$ cat config.mk
export PLATFORM = asap7
export DESIGN_NAME = minv_result_reader
export DESIGN_NICKNAME = d
export VERILOG_FILES = /design/src/rtl/minv_pkg.sv /design/src/rtl/minv_out_stage.sv /design/src/rtl/minv_result_reader.sv
export SDC_FILE = /design/constraint.sdc
export NUM_CORES = 1
export LEC_CHECK = 0
export BUFFER_PORTS_ARGS = -buffer_cell BUFx2_ASAP7_75t_R
export CAP_MARGIN = 20
export CORE_MARGIN = 1.2
export CORE_UTILIZATION = 30
export CORNER = BC
export CTS_CLUSTER_DIAMETER = 40
export DETAILED_ROUTE_END_ITERATION = 10
export PLACE_DENSITY_LB_ADDON = 0.08
export SYNTH_ARGS = -nofsm -noshare
export SYNTH_HDL_FRONTEND = slang
export SYNTH_SLANG_ARGS = --single-unit
$ cat constraint.sdc
# times in ps, capacitances in fF
create_clock -name clk -period 400 [get_ports clk]
set_input_delay 80 -clock clk [delete_from_list [all_inputs] [get_ports clk]]
set_output_delay 80 -clock clk [all_outputs]
set_load 5 [all_outputs]
$ cat src/rtl/minv_pkg.sv
`default_nettype none
// ============================================================================
// Package   : minv_pkg
// Purpose   : Shared constants, bank encodings and FSM state type for the
//             modular-inverse result reader.
// Revision  : 1.0 - initial release
// ============================================================================
package minv_pkg;

  localparam int WORD_W    = 32;
  localparam int NUM_WORDS = 8;

  localparam logic REGX1_SEL = 1'b0;
  localparam logic REGX2_SEL = 1'b1;

  typedef enum logic [1:0] {
    IDLE = 2'd0,
    READ = 2'd1,
    CAP  = 2'd2,
    HOLD = 2'd3
  } minv_rd_state_t;

endpackage
`default_nettype wire

$ cat src/rtl/minv_out_stage.sv
`default_nettype none
// ============================================================================
// Module    : minv_out_stage
// Purpose   : Valid/ready output holding register (data, last, valid).
// Revision  : 1.0 - initial release
// ============================================================================
module minv_out_stage #(
  parameter int WORD_W = 32
) (
  input  logic              clk,
  input  logic              rst_n,
  input  logic              load,
  input  logic [WORD_W-1:0] load_data,
  input  logic              load_last,
  input  logic              out_ready,
  output logic              out_valid,
  output logic [WORD_W-1:0] out_data,
  output logic              out_last,
  output logic              accept
);

  logic              valid_q, valid_d;
  logic [WORD_W-1:0] data_q, data_d;
  logic              last_q, last_d;

  assign accept = valid_q & out_ready;

  always_comb begin
    valid_d = valid_q;
    data_d  = data_q;
    last_d  = last_q;
    if (load) begin
      valid_d = 1'b1;
      data_d  = load_data;
      last_d  = load_last;
    end else if (accept) begin
      // data/last are left as-is; they are only meaningful while valid
      valid_d = 1'b0;
    end
  end

  always_ff @(posedge clk or negedge rst_n) begin
    if (!rst_n) begin
      valid_q <= 1'b0;
      data_q  <= '0;
      last_q  <= 1'b0;
    end else begin
      valid_q <= valid_d;
      data_q  <= data_d;
      last_q  <= last_d;
    end
  end

  assign out_valid = valid_q;
  assign out_data  = data_q;
  assign out_last  = last_q;

endmodule
`default_nettype wire

$ cat src/rtl/minv_result_reader.sv
`default_nettype none
// ============================================================================
// Module    : minv_result_reader
// Purpose   : Reads minv from bank regx1/regx2 (chosen by minv_flag) and
//             streams it LSW first over valid/ready. Optional zero check
//             enabled by macro MINV_RD_ZERO_CHK_EN.
// Revision  : 1.0 - initial release
// ============================================================================
module minv_result_reader #(
  parameter int WORD_W    = minv_pkg::WORD_W,
  parameter int NUM_WORDS = minv_pkg::NUM_WORDS,
  parameter int ADDR_W    = 3
) (
  input  logic              clk,
  input  logic              rst_n,
  input  logic              start,
  input  logic              minv_flag,
  output logic              busy,
  output logic              done,
  output logic              rf_rd_en,
  output logic              rf_rd_sel,
  output logic [ADDR_W-1:0] rf_rd_addr,
  input  logic [WORD_W-1:0] rf_rd_data,
`ifdef MINV_RD_ZERO_CHK_EN
  output logic              zero_err,
`endif
  output logic              out_valid,
  input  logic              out_ready,
  output logic [WORD_W-1:0] out_data,
  output logic              out_last
);

  import minv_pkg::*;

  minv_rd_state_t    state_q, state_d;
  logic [ADDR_W-1:0] cnt_q, cnt_d;
  logic              sel_q, sel_d;
  logic              done_q, done_d;
  logic              cap_en;
  logic              accept;
  logic              last_word;

  assign last_word = (cnt_q == ADDR_W'(NUM_WORDS - 1));

  always_comb begin
    state_d    = state_q;
    cnt_d      = cnt_q;
    sel_d      = sel_q;
    done_d     = 1'b0;
    cap_en     = 1'b0;
    rf_rd_en   = 1'b0;
    rf_rd_sel  = REGX1_SEL;
    rf_rd_addr = '0;
    case (state_q)
      IDLE: begin
        if (start) begin
          sel_d   = minv_flag ? REGX2_SEL : REGX1_SEL;
          cnt_d   = '0;
          state_d = READ;
        end
      end
      READ: begin
        rf_rd_en   = 1'b1;
        rf_rd_sel  = sel_q;
        rf_rd_addr = cnt_q;
        state_d    = CAP;
      end
      CAP: begin
        cap_en  = 1'b1;
        state_d = HOLD;
      end
      HOLD: begin
        if (accept) begin
          if (last_word) begin
            state_d = IDLE;
            done_d  = 1'b1;
          end else begin
            cnt_d   = cnt_q + ADDR_W'(1);
            state_d = READ;
          end
        end
      end
      default: state_d = IDLE;
    endcase
  end

  always_ff @(posedge clk or negedge rst_n) begin
    if (!rst_n) begin
      state_q <= IDLE;
      cnt_q   <= '0;
      sel_q   <= REGX1_SEL;
      done_q  <= 1'b0;
    end else begin
      state_q <= state_d;
      cnt_q   <= cnt_d;
      sel_q   <= sel_d;
      done_q  <= done_d;
    end
  end

  assign busy = (state_q != IDLE);
  assign done = done_q;

  minv_out_stage #(
    .WORD_W (WORD_W)
  ) u_out_stage (
    .clk       (clk),
    .rst_n     (rst_n),
    .load      (cap_en),
    .load_data (rf_rd_data),
    .load_last (last_word),
    .out_ready (out_ready),
    .out_valid (out_valid),
    .out_data  (out_data),
    .out_last  (out_last),
    .accept    (accept)
  );

`ifdef MINV_RD_ZERO_CHK_EN
  logic [WORD_W-1:0] acc_q, acc_d;
  logic              zero_err_q, zero_err_d;

  // An all-zero accumulator at the final handshake means minv == 0, which has no inverse
  always_comb begin
    acc_d      = acc_q;
    zero_err_d = done_d & (acc_q == '0);
    if ((state_q == IDLE) && start) begin
      acc_d = '0;
    end else if (cap_en) begin
      acc_d = acc_q | rf_rd_data;
    end
  end

  always_ff @(posedge clk or negedge rst_n) begin
    if (!rst_n) begin
      acc_q      <= '0;
      zero_err_q <= 1'b0;
    end else begin
      acc_q      <= acc_d;
      zero_err_q <= zero_err_d;
    end
  end

  assign zero_err = zero_err_q;
`endif

endmodule
`default_nettype wire
-- Word-level counts from Yosys, hierarchy flattened
Index checks and enable logic that the tools add are counted.
- register bits after elaboration: 41
- input port bits: 37
- output and inout port bits: 41
- word-level logic and storage cells: 41
- add/sub/neg operators: 1
- eq/ne operators: 7
- mux-type cells: 18
- bitwise operators: 1
- reductions and logical operators: 7
- operator list (cell ; count):
    3-bit 2-to-1 mux ; 4
    1-bit 2-to-1 mux ; 10
    2-bit one-hot mux with 4 select lines ; 1
    2-bit inequality test (second input constant) ; 3
    3-bit one-hot mux with 2 select lines ; 1
    2-bit nonzero test ; 3
    2-bit == test (second input constant) ; 2
    2-bit 2-to-1 mux ; 2
    2-bit AND reduction ; 2
    4-bit AND reduction ; 1
    3-bit by 1-bit adder with 3-bit output (second input constant) ; 1
    3-bit == test (second input constant) ; 1
    2-bit by 1-bit == test with 1-bit output (second input constant) ; 1
    2-bit zero test ; 1
    1-bit bitwise AND ; 1

-- Depth between registers and ports, before layout
Gate-level depths: netlist of the first run.
- depth after elaboration: 4
- depth in mapped cells: 4
- gate-level depth less buffers: 4

-- Modules after synthesis
From an unflattened synthesis of the first run, not the netlist that was laid out.
- cells, all modules: 188
- area total of the unflattened synthesis: 27.848 um2
- by module, submodules not included (module ; instances ; cells each ; area each (um2)):
    minv_out_stage ; 1 ; 144 ; 21.724
    minv_result_reader ; 1 ; 44 ; 6.124

-- Worst setup path after synthesis of the first run
Ideal clock, no wire load.
- path type: flip-flop to output port
- from: reg state_q[0]
- to: out rf_rd_addr[0]
- arrival time: 124.3 ps
- data required time: 320.0 ps
- slack: 195.7 ps
- cell stages (with the launch flop): 4
- path through: DFFASRHQNx1 BUFx2 INVx1 AND3x1
- word-level cells in the longest chain between the ends: 2
- ends and longest elaborated chain (item ; RTL line ; text):
    start, declared ; minv_result_reader.sv:35 ; minv_rd_state_t state_q, state_d;
    start signal, assigned ; minv_result_reader.sv:94 ; state_q <= state_d;
    2-bit by 1-bit == test with 1-bit output ; minv_result_reader.sv:54 ; case (state_q)
    3-bit 2-to-1 mux ; minv_result_reader.sv:54 ;
    end, declared ; minv_result_reader.sv:22 ; output logic [ADDR_W-1:0] rf_rd_addr,
No other way between the ends.

-- Final worst setup path of the first run
- from: reg state_q[0]
- to: out rf_rd_sel
- word-level cells in the longest chain between the ends: 2
- ends and longest elaborated chain (item ; RTL line ; text):
    2-bit by 1-bit == test with 1-bit output ; minv_result_reader.sv:54 ;
    1-bit 2-to-1 mux ; minv_result_reader.sv:54 ;
    end, declared ; minv_result_reader.sv:21 ; output logic rf_rd_sel,
No other way between the ends.

==> out/results.txt, run 1 <==
GPL Wtd Cong: 0.532
Inserted Diodes: 0
most frequent cells in the layout: 83 x BUFx2, 42 x INVx1, 41 x DFFASRHQNx1, 41 x TIEHIx1, 38 x AO21x1
Critical Path RT: 320 ps
Iter 0 DRT Violations: 51
pre-CTS setup slack: 151 ps
M3 wire length: 266 microns
share of post-route cells with drive strength above 1: 31.9%
Setup violations, final: 0
Die W: 11.9 microns
sequential share of the synthesized area: 57.4%
maxcap violations: 0
Final nets: 346
crit-path cells: INVx1 > NAND2x1 > NOR2x1 > BUFx2
IO Count: 78
fin. max-slew vios: 0
post-route DRC violation count: 0
via count: 2,081
power share of the sequential group: 37.2%
status: completed
fillcell total: 533
wire length per cell: 1.70 microns
post-layout min period: 293 ps
pwr/cell area: 20,800 nW/um^2
Switching Share: 42.9%
M4 Routed Length: 66 microns
clock skew: 2.90 ps
cell-internal power: 0.000434 W
mapped cell area: 27.1 sq um
Yosys cell types: 20
Pwr Total: 0.000760 W
Cells after Synth: 193
Site Rows: 34
Rel. slew slack: 57.5%
most common cell after layout, fill and taps aside: BUFx2
slowest CP cell: DFFASRHQNx1
Reg clk slew, reported paths: 28 ps
slowest stage delay, CP: 86 ps
aggregate routed wire length: 642 microns
M3 Use GR: 9.82%
Logic pwr share: 51.7%
critical path class: reg2out
core box area: 86.8 sq um
DIE HEIGHT: 11.9 microns
clock latency on the worst-skew pair: 39 ps
Worst setup SP type: flop
Num CTS Buffers: 5
min-delay worst type: reg2reg
CTS tree: built
clk sink count: 41
synthesized flop and latch total: 41
Layout area overhead: 35.0%
H-tree depth: 2
P_leak: 16.1 nW
Max IR drop VDD: 3.88 mV
routing usage on M2: 13.2%
post-layout util: 42.1%
cts hold-fix bufs: 0
largest net degree at the start of global routing: 42
Worst EP arrival: 213 ps
vias in the first global route: 2,028
M4 Resource Use GR: 2.76%
vias per cell: 5.51
first-pass GRT wire length: 1010 microns
Post-CTS Setup Repair Bufs: 0
Worst setup EP type: output pin
Initial DRT Pass Iterations: 2
synth warn: 1
area of the die: 142 sq um
GR peak layer: M2
CP max FO: 19
NetSw: 0.000326 W
Clock power frac: 11.1%
Routed Antenna Nets: 0
Final Non-Filler Cells: 378
final cycle utilization of the critical path: 73.3%
Placed Instances: 370
CTS max path bufs: 2
initial core utilization: 31.2%
GRT Total Usage: 5.68%
setup TNS: 0 ps
Port Buf Inserts: 77
Final Hold Fails: 0
CTS Root Buffer Type: BUFx2
Post-DP HPWL: 459 microns
M2 WL: 266 microns
grt total ovfl: 0
RSZ-0062 raised after global routing: false
fmax: 3410 MHz
post_cts resized: 0
post-route setup slack: 107 ps
Post-Syn Area per Cell: 0.140 sq um
Slew @ Worst Pin: 136 ps
cells in the mapped netlist, drive strengths merged:
cell | n | area (sq um)
INV | 43 | 1.90
DFFASRHQN | 41 | 15.5
AO21 | 38 | 3.32
AND3 | 36 | 3.15
BUF | 11 | 0.816
OR3 | 5 | 0.496
AND2 | 4 | 0.350
NAND2 | 3 | 0.262
NOR2 | 3 | 0.262
AOI21 | 2 | 0.233
OA21 | 2 | 0.204
AOI22 | 1 | 0.146
OA211 | 1 | 0.117
OR4 | 1 | 0.117
OR5 | 1 | 0.117
TIEHI | 1 | 0.0437
through the flow:
| step | hold slack [ps] | cell area [sq um] |
|---|---|---|
| floorplan | 42.4 | 28.8 |
| detailed placement | 44.8 | 35.9 |
| global route | 47.3 | 36.6 |
| CTS | 46.3 | 36.6 |
| global placement | 45.2 | 35.9 |
| finish | 46.7 | 36.6 |
logic make-up (layout without fill, tap and decap cells):
| kind of cell | Yosys count | in the layout | share of synthesized area (%) |
|---|---|---|---|
| compound gates | 44 | 44 | 14.9 |
| simple gates | 53 | 53 | 17.6 |
| flops | 41 | 41 | 57.4 |
| other cells | 1 | 41 | 0.162 |
| buf+inv | 54 | 131 | 10.0 |
metal layers:
metal	share of wire (%)	up-vias
M7	0	-
M6	0	0
M5	6.5	0
M4	10	41
M3	41	117
M2	41	1117
M1	-	806
area by class of cell:
class                   instances  area, sq um  share of cell area, %
repair buffers                 80         5.88                   16.1
multi-input cells              97         8.78                   24.0
clock buffers                   7        0.612                   1.68
tie cells                      41         1.79                   4.91
clock inverters                 1       0.0729                  0.199
flip-flops and latches         41         15.5                   42.5
inverters                      43         1.90                   5.19
well taps                      68         1.98                   5.42
registers in the layout, indices dropped and copies added, names as in the netlist:
name                   flops
u_out_stage.out_valid      1
cnt_q                      3
u_out_stage.out_last       1
u_out_stage.out_data      32
done                       1
state_q                    2
sel_q                      1
critical path, delay by kind of cell, from the launching register on:
| family | cells | cell delay [ps] |
|---|---|---|
| DFF | 1 | 86 |
| buffers and inverters | 2 | 55 |
| and+or+nand+nor | 2 | 30 |
power groups by stage:
| stage | clock, W | combinational [W] | sequential (W) |
|---|---|---|---|
| 4_1_cts | 0.0000868 | 0.000397 | 0.000283 |
| 5_1_grt | 0.0000918 | 0.000412 | 0.000287 |
| 3_5_place_dp | 0 | 0.000396 | 0.000288 |
| 3_3_place_gp | 0 | 0.000395 | 0.000288 |
| 2_1_floorplan | 0 | 0.000305 | 0.000276 |
| 6_report | 0.0000845 | 0.000392 | 0.000283 |
worst paths after layout:
kind | startpoint | end | slack (ps) | cells past startpoint
max in group asynchronous | rst_n | u_out_stage.out_data[2] | 311 | 1
worst max-delay path | state_q[0] | rf_rd_sel | 107 | 4
worst max register to register | state_q[0] | cnt_q[1] | 173 | 4
worst min-delay path | cnt_q[2] | cnt_q[2] | 47 | 1
worst min register to register | cnt_q[2] | cnt_q[2] | 47 | 1
min in group asynchronous | rst_n | u_out_stage.out_data[11] | 62 | 1
(Power assumes the default switching activity.)
==> run 2: changes to the inputs <==
Clock period 400 ps to 280 ps, I/O delays scaled along.
==> run 2 against run 1 <==
Routed wire length decreased by 0.93%. Worst setup slack got worse by 76 ps. Non-clock buffer count increased by 3. Design area increased by 0.76%. Total power increased by 44%. Die area unchanged. Register-to-register slack got worse by 93 ps. Clock power increased by 44%. Combinational power increased by 47%. First-iteration DRC count increased by 27%. Sequential power increased by 39%. Via count increased by 1.2%. Highest routed layer unchanged.
==> out/results.txt, run 2 (synthesis results as in run 1) <==
status: completed
Num CTS Buffers: 5
min-delay worst type: in2reg
Post-DP HPWL: 459 microns
Area after DPL: 36.1 sq um
CP max FO: 12
pwr/cell area: 29,700 nW/um^2
final cycle utilization of the critical path: 88.9%
critical path class: reg2out
tightest hold margin: 25.8 ps
slowest stage delay, CP: 73 ps
Critical Path RT: 224 ps
Final nets: 349
Final Hold Fails: 0
fin. max-slew vios: 0
P_leak: 16.5 nW
Post-CTS Setup Repair Bufs: 0
post-layout min period: 249 ps
fillcell total: 509
Iter 0 DRT Violations: 65
Rel. slew slack: 56.2%
Slew @ Worst Pin: 140 ps
aggregate routed wire length: 636 microns
post-route DRC violation count: 0
Reg clk slew, reported paths: 29 ps
wire length per cell: 1.67 microns
CTS max path bufs: 2
first-pass GRT wire length: 975 microns
Initial DRT Pass Iterations: 3
RSZ-0062 raised after global routing: false
Die W: 11.9 microns
maxcap violations: 0
H-tree depth: 2
CTS tree: built
clk sink count: 41
CTS Root Buffer Type: BUFx2
most common cell after layout, fill and taps aside: BUFx2
post-layout util: 42.5%
Port Buf Inserts: 77
clock latency on the worst-skew pair: 40 ps
Multi-input gate area: 8.78 sq um
IO Count: 78
largest net degree at the start of global routing: 42
Setup violations, final: 0
grt total ovfl: 0
clock skew: 3.23 ps
Routed Antenna Nets: 0
Register Area: 15.5 sq um
delay-heaviest family, CP: flip-flops
setup TNS: 0 ps
most frequent cells in the layout: 82 x BUFx2, 42 x INVx1, 41 x DFFASRHQNx1, 41 x TIEHIx1, 38 x AO21x1
share of post-route cells with drive strength above 1: 32.6%
slowest CP cell: DFFASRHQNx1
crit-path cells: INVx1 > NAND2x1 > NOR2x1 > BUFx2
max FFs per register: 32
post-route cell area: 36.8 sq um
area of the die: 142 sq um
Inserted Diodes: 0
post_cts resized: 0
Pwr Total: 0.00109 W
Worst EP arrival: 193 ps
Layout area overhead: 36.0%
WP buf/inv: 2
Worst setup SP type: flop
core box area: 86.8 sq um
Max IR drop VDD: 4.99 mV
Worst setup EP type: output pin
GPL Wtd Cong: 0.532
Site Rows: 34
vias in the first global route: 2,044
GRT Total Usage: 5.44%
via count: 2,106
cts hold-fix bufs: 0
vias per cell: 5.53
initial core utilization: 31.2%
DIE HEIGHT: 11.9 microns
fmax: 4020 MHz
run 2: changes by cell type in the layout (fill, tap and decap cells not counted), sizes merged:
cell | previous run | this run
BUF | 87 | 89
INV | 44 | 45
run 2: path summary, 6_finish.rpt:
path                            start                       end  slack (ps)  cells past startpoint
max in group asynchronous       rst_n                      done         215                      1
hold / removal              minv_flag                     sel_q          26                      2
setup / recovery           state_q[0]                 rf_rd_sel          31                      4
setup reg to reg           state_q[1]  u_out_stage.out_data[30]          81                      5
hold reg to reg              cnt_q[2]                  cnt_q[2]          45                      1
min in group asynchronous       rst_n  u_out_stage.out_data[11]          33                      1
run 2: area by class of cell:
type | instances | share of cell area, %
Tap cell | 68 | 5.38
Inverter | 43 | 5.15
Tie cell | 41 | 4.87
Sequential cell | 41 | 42.2
Clock inverter | 2 | 0.435
Clock buffer | 6 | 1.46
Multi-Input combinational cell | 97 | 23.8
Timing Repair Buffer | 83 | 16.7
run 2: power breakdown:
| group | switching (W) | internal [W] | leakage [nW] |
|---|---|---|---|
| combinational | 0.000349 | 0.000229 | 11.4 |
| sequential | 0.0000453 | 0.000348 | 4.66 |
| clock | 0.0000772 | 0.0000449 | 0.484 |
run 2: through the flow:
step	worst slack (ps)	std cells
detailed placement	77.9	373
floorplan	99.7	233
global placement	81.7	373
finish	31.1	381
CTS	29.1	381
global route	22.9	381
run 2: metal layers:
layer / wire length (microns) / global-route usage [%]
M5: 35 / 1.99
M6: 0 / 0
M2: 270 / 12.9
M3: 262 / 9.36
M4: 68 / 2.73
M7: 0 / 0
